--- config.mk ---
export PLATFORM = ihp-sg13g2
export DESIGN_NAME = controller_8085_multi_flat
export DESIGN_NICKNAME = d
export VERILOG_FILES = /design/src/rtl/controller_8085_multi_if.sv /design/src/rtl/controller_8085_multi.sv /design/src/flat_wrapper.sv
export SDC_FILE = /design/constraint.sdc
export NUM_CORES = 1
export LEC_CHECK = 0
export ABC_AREA = 1
export BUFFER_PORTS_ARGS = -buffer_cell sg13g2_buf_2
export CELL_PAD_IN_SITES_DETAIL_PLACEMENT = 1
export CELL_PAD_IN_SITES_GLOBAL_PLACEMENT = 1
export CORE_MARGIN = 22
export CORE_UTILIZATION = 35
export CTS_CLUSTER_SIZE = 8
export DETAILED_ROUTE_END_ITERATION = 10
export PLACE_DENSITY = 0.81
export SETUP_SLACK_MARGIN = 0.3
export SLEW_MARGIN = 10
export SYNTH_ARGS = -nofsm -noshare
export SYNTH_HDL_FRONTEND = slang
export SYNTH_SLANG_ARGS = --single-unit
--- constraint.sdc ---
create_clock -name clk -period 1.5 [get_ports clk]
set_input_delay 0.3 -clock clk [delete_from_list [all_inputs] [get_ports clk]]
set_output_delay 0.3 -clock clk [all_outputs]
set_load 0.01 [all_outputs]
--- src/rtl/controller_8085_multi_if.sv ---
// Control bus between the 8085-subset multi-cycle controller and its datapath.
// Carries the instruction-register fields, the live flags and the memory ready
// handshake toward the controller. It carries every enable, strobe and status
// bit back toward the datapath.
//   master : controller side (drives enables/strobes, samples IR fields/flags)
//   slave  : datapath side   (drives IR fields/flags/mem_ready, samples enables)
interface controller_8085_multi_if;
    logic [4:0] opcode;
    logic [4:0] funct;
    logic       z;
    logic       cy;
    logic       mem_ready;
    logic       irwrite;
    logic       iord;
    logic       read;
    logic       write;
    logic       pcwrite;
    logic [1:0] pcsrc;
    logic       regwrite;
    logic       accwrite;
    logic       cywrite;
    logic       zwrite;
    logic       cinsrc;
    logic       halted;
    logic       err;

    modport master (
        input  opcode, funct, z, cy, mem_ready,
        output irwrite, iord, read, write, pcwrite, pcsrc,
               regwrite, accwrite, cywrite, zwrite, cinsrc, halted, err
    );

    modport slave (
        output opcode, funct, z, cy, mem_ready,
        input  irwrite, iord, read, write, pcwrite, pcsrc,
               regwrite, accwrite, cywrite, zwrite, cinsrc, halted, err
    );
endinterface

--- src/rtl/controller_8085_multi.sv ---
// Multi-cycle FETCH/DECODE/EXEC/MEM/WB controller for the 8085-subset core.
// Instruction fetch and data traffic share one memory port, and that port uses a
// ready handshake. A wait counter bounds every memory wait. When the bound
// expires, the sticky err flag is set and the controller parks in HALT.
// Ports:
//   clk  : clock, all state changes on the rising edge
//   rst  : synchronous active-high reset; it also forces every output to its reset value
//   bus  : controller_8085_multi_if.master (IR fields, flags, mem_ready in;
//          irwrite/iord/read/write/pcwrite/pcsrc/regwrite/accwrite/cywrite/
//          zwrite/cinsrc/halted/err out)
// Encoding map used by the classifier:
//   op 0,1 reg ALU / op 2 ALU with M, by funct: add0 adc1 sub2 sbb3 ana4 ora5
//     xra6 inr7 dcr8 cmp9
//   op 5..12 immediates: adi aci sui sbi ani ori xri cpi
//   op 4 by funct: nop0 cma1 cmc2 stc3 ret13 hlt14
//   loads 13 lda, 20 mov a,m, 23 mov r,m, 26 ldax; stores 14 sta, 22 mov m,r, 27 stax
//   15 jmp, 16 jnz, 17 jnc, 18 call; moves 19,21,28 -> reg; 24,25 -> acc
module controller_8085_multi #(
    parameter int MEM_TIMEOUT = 15
) (
    input  logic clk,
    input  logic rst,
    controller_8085_multi_if.master bus
);
    localparam int CW = $clog2(MEM_TIMEOUT + 1);

    typedef enum logic [2:0] {
        S_FETCH = 3'd0, S_DECODE = 3'd1, S_EXEC = 3'd2,
        S_MEM = 3'd3, S_WB = 3'd4, S_HALT = 3'd5
    } state_t;

    // C_WRV: instruction whose only effect is the write vector (ALU ops and moves)
    typedef enum logic [3:0] {
        C_UNK = 4'd0, C_WRV = 4'd1, C_JMP = 4'd2, C_JNZ = 4'd3, C_JNC = 4'd4,
        C_CALL = 4'd5, C_RET = 4'd6, C_NOP = 4'd7, C_LOAD = 4'd8,
        C_STORE = 4'd9, C_HLT = 4'd10
    } class_t;

    state_t        state_r, state_n_s;
    class_t        cls_s;
    logic [CW-1:0] cnt_r, cnt_inc_s;
    logic          err_r;
    logic          aw_s, rw_s, cw_s, zw_s, cin_s;
    logic          wait_s, timeout_s;
    logic          irwrite_s, iord_s, read_s, write_s, pcwrite_s;
    logic [1:0]    pcsrc_s;
    logic          regwrite_s, accwrite_s, cywrite_s, zwrite_s, cinsrc_s;

    assign cnt_inc_s = cnt_r + CW'(1);

    // Instruction classifier: class plus the write vector applied in EXEC (or in WB for loads)
    always_comb begin
        cls_s = C_UNK;
        aw_s  = 1'b0; rw_s = 1'b0; cw_s = 1'b0; zw_s = 1'b0; cin_s = 1'b0;
        case (bus.opcode)
            5'd0, 5'd1, 5'd2: begin
                cls_s = (bus.opcode == 5'd2) ? C_LOAD : C_WRV;
                case (bus.funct)
                    5'd0, 5'd2, 5'd4, 5'd5, 5'd6: begin aw_s = 1'b1; cw_s = 1'b1; zw_s = 1'b1; end
                    5'd1, 5'd3: begin aw_s = 1'b1; cw_s = 1'b1; zw_s = 1'b1; cin_s = 1'b1; end
                    5'd7, 5'd8: begin rw_s = 1'b1; zw_s = 1'b1; end
                    5'd9:       begin cw_s = 1'b1; zw_s = 1'b1; end
                    default:    cls_s = C_UNK;
                endcase
            end
            5'd5, 5'd7, 5'd9, 5'd10, 5'd11: begin
                cls_s = C_WRV; aw_s = 1'b1; cw_s = 1'b1; zw_s = 1'b1;
            end
            5'd6, 5'd8: begin
                cls_s = C_WRV; aw_s = 1'b1; cw_s = 1'b1; zw_s = 1'b1; cin_s = 1'b1;
            end
            5'd12: begin cls_s = C_WRV; cw_s = 1'b1; zw_s = 1'b1; end
            5'd4: begin
                case (bus.funct)
                    5'd0:       cls_s = C_NOP;
                    5'd1:       begin cls_s = C_WRV; aw_s = 1'b1; end
                    5'd2, 5'd3: begin cls_s = C_WRV; cw_s = 1'b1; end
                    5'd13:      cls_s = C_RET;
                    5'd14:      cls_s = C_HLT;
                    default:    cls_s = C_UNK;
                endcase
            end
            5'd13, 5'd20, 5'd26: begin cls_s = C_LOAD; aw_s = 1'b1; end
            5'd23:               begin cls_s = C_LOAD; rw_s = 1'b1; end
            5'd14, 5'd22, 5'd27: cls_s = C_STORE;
            5'd15:               cls_s = C_JMP;
            5'd16:               cls_s = C_JNZ;
            5'd17:               cls_s = C_JNC;
            5'd18:               cls_s = C_CALL;
            5'd19, 5'd21, 5'd28: begin cls_s = C_WRV; rw_s = 1'b1; end
            5'd24, 5'd25:        begin cls_s = C_WRV; aw_s = 1'b1; end
            default:             cls_s = C_UNK;
        endcase
    end

    // Next-state and Moore output decode; FETCH/MEM also react to mem_ready in the same cycle
    always_comb begin
        state_n_s  = state_r;
        irwrite_s  = 1'b0; iord_s = 1'b0; read_s = 1'b0; write_s = 1'b0;
        pcwrite_s  = 1'b0; pcsrc_s = 2'b00;
        regwrite_s = 1'b0; accwrite_s = 1'b0; cywrite_s = 1'b0; zwrite_s = 1'b0; cinsrc_s = 1'b0;
        wait_s     = 1'b0; timeout_s = 1'b0;
        case (state_r)
            S_FETCH: begin
                read_s = 1'b1;
                if (bus.mem_ready) begin
                    irwrite_s = 1'b1; pcwrite_s = 1'b1; state_n_s = S_DECODE;
                end else if (cnt_inc_s == CW'(MEM_TIMEOUT)) begin
                    timeout_s = 1'b1; state_n_s = S_HALT;
                end else begin
                    wait_s = 1'b1;
                end
            end
            S_DECODE: begin
                if (cls_s == C_HLT) begin
                    state_n_s = S_HALT;
                end else if (cls_s == C_UNK) begin
                    state_n_s = S_FETCH;
                end else begin
                    state_n_s = S_EXEC;
                end
            end
            S_EXEC: begin
                state_n_s = S_FETCH;
                case (cls_s)
                    C_WRV: begin
                        accwrite_s = aw_s; regwrite_s = rw_s; cywrite_s = cw_s;
                        zwrite_s = zw_s; cinsrc_s = cin_s;
                    end
                    C_JMP:  begin pcwrite_s = 1'b1; pcsrc_s = 2'b01; end
                    C_JNZ:  begin pcwrite_s = ~bus.z;  pcsrc_s = bus.z  ? 2'b00 : 2'b01; end
                    C_JNC:  begin pcwrite_s = ~bus.cy; pcsrc_s = bus.cy ? 2'b00 : 2'b01; end
                    C_CALL: begin pcwrite_s = 1'b1; pcsrc_s = 2'b01; regwrite_s = 1'b1; end
                    C_RET:  begin pcwrite_s = 1'b1; pcsrc_s = 2'b10; end
                    C_LOAD, C_STORE: begin iord_s = 1'b1; state_n_s = S_MEM; end
                    default: state_n_s = S_FETCH;
                endcase
            end
            S_MEM: begin
                iord_s  = 1'b1;
                read_s  = (cls_s == C_LOAD);
                write_s = (cls_s == C_STORE);
                if (bus.mem_ready) begin
                    state_n_s = (cls_s == C_LOAD) ? S_WB : S_FETCH;
                end else if (cnt_inc_s == CW'(MEM_TIMEOUT)) begin
                    timeout_s = 1'b1; state_n_s = S_HALT;
                end else begin
                    wait_s = 1'b1;
                end
            end
            S_WB: begin
                accwrite_s = aw_s; regwrite_s = rw_s; cywrite_s = cw_s;
                zwrite_s = zw_s; cinsrc_s = cin_s;
                state_n_s = S_FETCH;
            end
            S_HALT:  state_n_s = S_HALT;
            default: state_n_s = S_FETCH;
        endcase
    end

    // State, wait counter and sticky timeout flag; the counter only survives an unanswered wait cycle
    always_ff @(posedge clk) begin
        if (rst) begin
            state_r <= S_FETCH;
            cnt_r   <= {CW{1'b0}};
            err_r   <= 1'b0;
        end else begin
            state_r <= state_n_s;
            cnt_r   <= wait_s ? cnt_inc_s : {CW{1'b0}};
            err_r   <= err_r | timeout_s;
        end
    end

    // rst is asserted in the same cycle as an in-flight strobe, so outputs are gated with it
    assign bus.irwrite  = irwrite_s  & ~rst;
    assign bus.iord     = iord_s     & ~rst;
    assign bus.read     = read_s     & ~rst;
    assign bus.write    = write_s    & ~rst;
    assign bus.pcwrite  = pcwrite_s  & ~rst;
    assign bus.pcsrc    = rst ? 2'b00 : pcsrc_s;
    assign bus.regwrite = regwrite_s & ~rst;
    assign bus.accwrite = accwrite_s & ~rst;
    assign bus.cywrite  = cywrite_s  & ~rst;
    assign bus.zwrite   = zwrite_s   & ~rst;
    assign bus.cinsrc   = cinsrc_s   & ~rst;
    assign bus.halted   = (state_r == S_HALT) & ~rst;
    assign bus.err      = err_r & ~rst;
endmodule

--- src/flat_wrapper.sv ---
// flat-port wrapper written by rule: the top's interface ports become plain ports
module controller_8085_multi_flat 
#(
    parameter int MEM_TIMEOUT = 15
)
  (clk, rst, bus_opcode, bus_funct, bus_z, bus_cy, bus_mem_ready, bus_irwrite, bus_iord, bus_read, bus_write, bus_pcwrite, bus_pcsrc, bus_regwrite, bus_accwrite, bus_cywrite, bus_zwrite, bus_cinsrc, bus_halted, bus_err);
  controller_8085_multi_if bus_i ();
  input  logic clk;
  input  logic rst;
  input wire logic [$bits(bus_i.opcode)-1:0] bus_opcode;
  input wire logic [$bits(bus_i.funct)-1:0] bus_funct;
  input wire logic [$bits(bus_i.z)-1:0] bus_z;
  input wire logic [$bits(bus_i.cy)-1:0] bus_cy;
  input wire logic [$bits(bus_i.mem_ready)-1:0] bus_mem_ready;
  output wire logic [$bits(bus_i.irwrite)-1:0] bus_irwrite;
  output wire logic [$bits(bus_i.iord)-1:0] bus_iord;
  output wire logic [$bits(bus_i.read)-1:0] bus_read;
  output wire logic [$bits(bus_i.write)-1:0] bus_write;
  output wire logic [$bits(bus_i.pcwrite)-1:0] bus_pcwrite;
  output wire logic [$bits(bus_i.pcsrc)-1:0] bus_pcsrc;
  output wire logic [$bits(bus_i.regwrite)-1:0] bus_regwrite;
  output wire logic [$bits(bus_i.accwrite)-1:0] bus_accwrite;
  output wire logic [$bits(bus_i.cywrite)-1:0] bus_cywrite;
  output wire logic [$bits(bus_i.zwrite)-1:0] bus_zwrite;
  output wire logic [$bits(bus_i.cinsrc)-1:0] bus_cinsrc;
  output wire logic [$bits(bus_i.halted)-1:0] bus_halted;
  output wire logic [$bits(bus_i.err)-1:0] bus_err;
  assign bus_i.opcode = bus_opcode;
  assign bus_i.funct = bus_funct;
  assign bus_i.z = bus_z;
  assign bus_i.cy = bus_cy;
  assign bus_i.mem_ready = bus_mem_ready;
  assign bus_irwrite = bus_i.irwrite;
  assign bus_iord = bus_i.iord;
  assign bus_read = bus_i.read;
  assign bus_write = bus_i.write;
  assign bus_pcwrite = bus_i.pcwrite;
  assign bus_pcsrc = bus_i.pcsrc;
  assign bus_regwrite = bus_i.regwrite;
  assign bus_accwrite = bus_i.accwrite;
  assign bus_cywrite = bus_i.cywrite;
  assign bus_zwrite = bus_i.zwrite;
  assign bus_cinsrc = bus_i.cinsrc;
  assign bus_halted = bus_i.halted;
  assign bus_err = bus_i.err;
  controller_8085_multi #(.MEM_TIMEOUT(MEM_TIMEOUT)) u_core (.clk(clk), .rst(rst), .bus(bus_i));
endmodule
==> key figures, run 1 <==
Synth
  – Yosys reg bits: 8
  – Cell variety after synth: 26
  – Syn_area_per_cell: 10.1 µm²
  – Post-synth design cell area: 2190 µm²
  – Sequential share of the synthesized area: 17.9%
  – Synth warn: 1
  – Cells after Synth: 217

Setup path
  – Worst path bufs/invs: 4
  – Crit path launch type: input port
  – Slowest CP cell: nor2b_2
  – CP max FO: 6
  – R2R cell count: 9
  – Slowest cell delay on critical path: 190 ps
  – CP Data Required Time: 1200 ps
  – Crit path DAT: 1490 ps
  – Crit Path Class: in2out
  – Top delay family on crit path: simple AND/OR/NAND/NOR gates
  – Crit end category: primary output
  – Worst-path cell chain: buf_16 > buf_1 > nor2_2 > nand3_1 > nand2_1 > a21oi_1 > nor2b_2 > nand2_1 > nor2_2 > nand2_2 > nand2_2 > inv_4 > nor3_2 > buf_2
  – Reg2Reg Setup Slack: 180 ps
  – Reg-to-Reg End: u_core.state_r[2]
  – RR Startpoint: u_core.state_r[0]

Routing
  – DRT Wirelength: 10300 µm
  – DRC viols: 0
  – Metal3 wire length: 4130 µm
  – DR vias: 2148
  – Initial DRT Pass Iterations: 4
  – WL per Instance: 29.4 µm
  – WL Metal2: 4930 µm
  – DRT antenna net count: 0
  – Drt initial violations: 142
  – Metal4 Wirelength: 1240 µm
  – DR vias/cell: 6.12

Pwr
  – Total Power: 0.738 mW
  – Worst VDD drop: 0.00310 V
  – PwrDens: 200 nW/µm²
  – Leakage: 121 nW

Floorplanning
  – Die span in x: 123 µm
  – Die Ht: 123 µm
  – Initial Util: 36.8%
  – Core Area: 5950 µm²
  – Num ports: 29
  – Well Taps: 0
  – Full die area: 15100 µm²
  – # rows: 20

Min path
  – Tightest Hold Check Type: reg2reg
  – Startpoint of the worst hold path: u_core.cnt_r[0]
  – Hold Path Cell Cnt: 1
  – WHS Endpoint: u_core.cnt_r[0]

GRT
  – Initial antenna violation count: 0
  – Total Routing Usage GR: 7.98%
  – First-pass GRT wire length: 14000 µm
  – Largest net degree at the start of global routing: 9
  – Overflow after GRT: 0
  – Vias in the first global route: 2104

Clocking
  – Total number of H-tree levels: 1
  – CTS Sinks: 8
  – Clock Latency Late Sink: 160 ps
  – CTS root buffer: buf_4
  – Hold buffers post-CTS: 0
  – TritonCTS clock tree: done
  – Clk buf depth: 2
  – Clock transition at path regs: 40 ps
  – Num CTS Buffers: 3

Place
  – PortBufs: 28
  – Dpl cell area: 2940 µm²
  – Cell total after placement: 309
  – GPL Wtd Cong: 0.522
  – Detailed placer's ending HPWL: 5260 µm
  – Dpl ws: -188 ps

Cells and area
  – Finished layout cell area: 3700 µm²
  – Final net count: 368
  – Most frequent cells in the layout: buf_1, buf_2, nand2_2
  – P&R area growth vs syn: 68.9%
  – Layout cell share with drive strength beyond 1: 37.9%
  – Ant. Diodes: 0
  – Most common cell after layout, fill and taps aside: buf_1
  – Layout Cells excl Fill: 351

Timing
  – Final Max Tran Viols: 0
  – Post-Route Skew: 0.224 ps
  – Least-Margin Pin Slew: 342 ps
  – Final setup fails: 14
  – Max-fanout violation count: 0
  – Max Fclk: 0.560 GHz
  – Setup ws final: -285 ps
  – Slew headroom: 86.4%
  – Final Hold Viols: 0
  – Period Utilization, post-route: 119%
  – RSZ-0062 raised after global routing: true
  – Worst hold slack: 296 ps
  – Post-route minimum period: 1790 ps

Outcome
  – Failing checks: negative setup slack
  – Status: complete, but fails checks

Flow run
  – Max Cap Violations: 0
==> through the flow <==
stage	util, %	setup TNS [ps]
after floorplan	-	0
after CTS	58.3	-1150
after global placement	49.3	-1210
after detailed placement	49.3	-1600
after global routing	62.1	-4580
final	62.1	-3130
==> flip-flops by register name (all words and copies together) (netlist names) <==
signal          cells
u_core.cnt_r        4
u_core.err_r        1
u_core.state_r      3
==> cell families (layout without fill, tap and decap cells) <==
logic type	count (synthesis)	after routing	synth area share, %
flops	8	8	17.9
compound gates	20	20	9.37
buf+inv	33	160	10.4
xor+xnor	1	1	0.663
other cells	1	8	0.332
simple gates	154	154	61.4
==> worst max-delay path by stage <==
| stage | from | endpoint | slack [ps] | cells after the start |
|---|---|---|---|---|
| 2_1_floorplan | bus_opcode[4] | bus_accwrite | 160 | 12 |
| 3_3_place_gp | bus_opcode[2] | bus_accwrite | -150 | 14 |
| 3_5_place_dp | bus_opcode[1] | bus_accwrite | -190 | 14 |
| 4_1_cts | bus_opcode[2] | bus_regwrite | -120 | 15 |
| 5_1_grt | bus_opcode[2] | bus_pcwrite | -420 | 13 |
| 6_report | bus_opcode[2] | bus_zwrite | -290 | 14 |
==> per-layer routing <==
| layer | global-route usage (%) | share of wire [%] |
|---|---|---|
| Metal2 | 20.7 | 48 |
| Metal3 | 11.6 | 40 |
| Metal4 | 0.918 | 12 |
| Metal5 | 0 | 0.22 |
==> synthesized netlist by cell type (all sizes together) <==
library cell | n | area [µm²]
a21oi | 12 | 125
a221oi | 1 | 14.5
a22oi | 1 | 10.8
and2 | 2 | 18.1
buf | 2 | 30.8
dfrbpq | 8 | 392
inv | 31 | 196
nand2 | 55 | 428
nand2b | 3 | 27.2
nand3 | 20 | 181
nand4 | 2 | 21.8
nor2 | 44 | 356
nor2b | 8 | 83.5
nor3 | 19 | 216
nor4 | 1 | 10.9
o21ai | 6 | 54.4
tiehi | 1 | 7.26
xor2 | 1 | 14.5
==> power by group <==
part           internal [mW]  switching (mW)  total, mW
Sequential             0.296         0.00321      0.299
Combinational          0.143           0.171      0.315
Clock                 0.0731          0.0505      0.124
Total                  0.512           0.225      0.738
==> layout make-up <==
cell class	count	area [µm²]
clock buffer	3	43.5
fill	486	2260
inverter	31	218
multi-input combinational	175	1720
sequential	8	392
tie	8	58.1
timing repair buffer	126	1260
==> what timing repair did <==
item | CTS | global route
endpoints found under the setup margin | 15 | 21
resized for setup | 47 | 32
hold endpoints to repair | 0 | 0
pin swaps | 29 | 17
setup buffers | 28 | 11
(Power assumes the default switching activity.)
==> run 2, diff against run 1 <==
--- a/config.mk
+++ b/config.mk
@@ -10,10 +10,10 @@
 export CELL_PAD_IN_SITES_DETAIL_PLACEMENT = 1
 export CELL_PAD_IN_SITES_GLOBAL_PLACEMENT = 1
 export CORE_MARGIN = 22
-export CORE_UTILIZATION = 35
+export CORE_UTILIZATION = 37
 export CTS_CLUSTER_SIZE = 8
 export DETAILED_ROUTE_END_ITERATION = 10
-export PLACE_DENSITY = 0.81
+export PLACE_DENSITY = 0.87
 export SETUP_SLACK_MARGIN = 0.3
 export SLEW_MARGIN = 10
 export SYNTH_ARGS = -nofsm -noshare
==> constraint.sdc (replaced) <==
create_clock -name clk -period 1.61 [get_ports clk]
set_input_delay 0.322 -clock clk [delete_from_list [all_inputs] [get_ports clk]]
set_output_delay 0.322 -clock clk [all_outputs]
set_load 0.01 [all_outputs]
==> run 2 against run 1 <==
  * Global-route usage about the same
  * Critical path type unchanged
  * Critical path depth increased by 1
  * The run still ends with negative setup slack unresolved
  * First-iteration DRC count increased by 20%
  * Largest cell class unchanged
==> key figures, run 2 (synthesis results as in run 1) <==
Pwr
  – Worst VDD drop: 0.00207 V
  – PwrDens: 186 nW/µm²
  – Leakage: 121 nW
  – Clk pwr share: 18.6%
  – Sw Pwr: 0.199 mW
  – Flop pwr share: 43.3%
  – Logic pwr share: 38.0%
  – Cell Int Power: 0.445 mW
  – Switching share of power: 30.9%

Cells and area
  – Layout cell share with drive strength beyond 1: 34.6%
  – Fillers: 486
  – Final net count: 355
  – Most frequent cells in the layout: buf_1, buf_2, nand2_2
  – Number of flip-flops under the largest register name: 4
  – Most common cell after layout, fill and taps aside: buf_1
  – Largest register by flop count: u_core.cnt_r
  – Finished layout cell area: 3460 µm²
  – Layout Cells excl Fill: 338
  – P&R area growth vs syn: 58.1%
  – Top Registers: u_core.cnt_r: 4 flops, u_core.state_r: 3 flops, u_core.err_r: 1 flops
  – Ant. Diodes: 0

Clocking
  – Hold buffers post-CTS: 0
  – Num CTS Buffers: 3
  – TritonCTS clock tree: done
  – Clock transition at path regs: 40 ps
  – Total number of H-tree levels: 1
  – CTS root buffer: buf_4
  – Clk buf depth: 2
  – Clock Latency Late Sink: 170 ps
  – CTS Sinks: 8

GRT
  – Vias in the first global route: 1999
  – Total Routing Usage GR: 7.97%
  – Overflow after GRT: 0
  – Initial antenna violation count: 0
  – First-pass GRT wire length: 13000 µm
  – Largest net degree at the start of global routing: 9

Routing
  – Initial DRT Pass Iterations: 4
  – Drt initial violations: 171
  – DRC viols: 0
  – DRT Wirelength: 9550 µm
  – DRT antenna net count: 0
  – DR vias/cell: 6.05
  – WL per Instance: 28.2 µm
  – DR vias: 2044

Timing
  – Slew headroom: 86.6%
  – Max-fanout violation count: 0
  – Least-Margin Pin Slew: 335 ps
  – Max Fclk: 0.519 GHz
  – RSZ-0062 raised after global routing: true
  – Final Hold Viols: 0
  – Period Utilization, post-route: 120%
  – Final Max Tran Viols: 0
  – Final setup fails: 10
  – Post-Route Skew: 2.52 ps
  – Setup ws final: -318 ps
  – Post-route minimum period: 1930 ps

Place
  – Detailed placer's ending HPWL: 5330 µm
  – PortBufs: 28
  – Cell total after placement: 303
  – GPL Wtd Cong: 0.529
  – Dpl cell area: 2870 µm²

Floorplanning
  – Die span in x: 121 µm
  – Num ports: 29
  – Full die area: 14600 µm²
  – # rows: 20
  – Core Area: 5810 µm²
  – Initial Util: 37.7%
  – Die Ht: 121 µm
  – Well Taps: 0

Setup path
  – Crit path DAT: 1610 ps
  – CP Data Required Time: 1290 ps
  – Slowest cell delay on critical path: 180 ps
  – Crit path launch type: input port
  – Worst-path cell chain: buf_16 > buf_2 > inv_4 > nor2_2 > inv_1 > nor2_1 > nor2_1 > nand3_1 > nor3_2 > nand2_2 > nand2_2 > buf_2 > inv_4 > nor3_2 > buf_2
  – Slowest CP cell: nand3_1
  – Crit Path Class: in2out
  – CP max FO: 6
  – Crit end category: primary output
  – CP most frequent cell: buf_2

Outcome
  – Status: complete, but fails checks
  – Failing checks: negative setup slack

Flow run
  – Max Cap Violations: 0

Min path
  – Tightest Hold Check Type: reg2reg
==> run 2: stage by stage <==
stage | hold slack (ps) | total power, mW | setup slack (ps) | setup TNS, ps | util (%)
final | 306 | 0.644 | -318 | -2530 | 59.6
after CTS | 302 | 0.599 | -138 | -900 | 56.1
after detailed placement | 283 | 0.447 | -187 | -1280 | 49.5
after global routing | 323 | 0.673 | -400 | -3370 | 59.6
after floorplan | 259 | 0.377 | 228 | 0 | -
after global placement | 274 | 0.441 | -108 | -618 | 49.5
==> run 2: per-layer routing <==
| layer | track usage [%] | wire length (µm) | up-vias | part of all wire [%] |
|---|---|---|---|---|
| Metal1 | - | - | 933 | - |
| Metal2 | 20.5 | 4800 | 973 | 50 |
| Metal3 | 12.1 | 3940 | 134 | 41 |
| Metal4 | 0.404 | 788 | 4 | 8.3 |
| Metal5 | 0 | 14 | - | 0.15 |
==> run 2: repair_timing <==
item,4_1_cts,5_1_grt
setup buffers,18,14
gates resized for setup,28,28
pin swaps,11,20
endpoints found under the setup margin,13,17
==> run 2: final cells by class <==
| cell class | count | area [µm²] | area share, % |
|---|---|---|---|
| Timing Repair Buffer | 113 | 1050 | 30.3 |
| Multi-Input combinational cell | 175 | 1710 | 49.3 |
| Sequential cell | 8 | 392 | 11.3 |
| Inverter | 31 | 214 | 6.19 |
| Tie cell | 8 | 58.1 | 1.68 |
| Clock buffer | 3 | 43.5 | 1.26 |
==> run 2: path summary, 6_finish.rpt <==
| check | startpoint | endpoint | depth (start not counted) | slack, ps |
|---|---|---|---|---|
| max | bus_opcode[1] | bus_zwrite | 15 | -320 |
| min | u_core.cnt_r[0] | u_core.cnt_r[0] | 1 | 310 |
| max reg2reg | u_core.state_r[0] | u_core.cnt_r[1] | 6 | 330 |
| min reg2reg | u_core.cnt_r[0] | u_core.cnt_r[0] | 1 | 310 |
==> run 2: power groups by stage <==
stage	Clock [mW]	Combinational (mW)	Sequential, mW
2_1_floorplan	0	0.0959	0.281
3_3_place_gp	0	0.160	0.281
3_5_place_dp	0	0.166	0.281
4_1_cts	0.120	0.200	0.278
5_1_grt	0.133	0.261	0.279
6_report	0.120	0.245	0.279
==> run 2: worst max-delay path: cells and delay by family <==
family / cells / cell delay, ps
simple gates: 8 / 760
buf+inv: 7 / 500
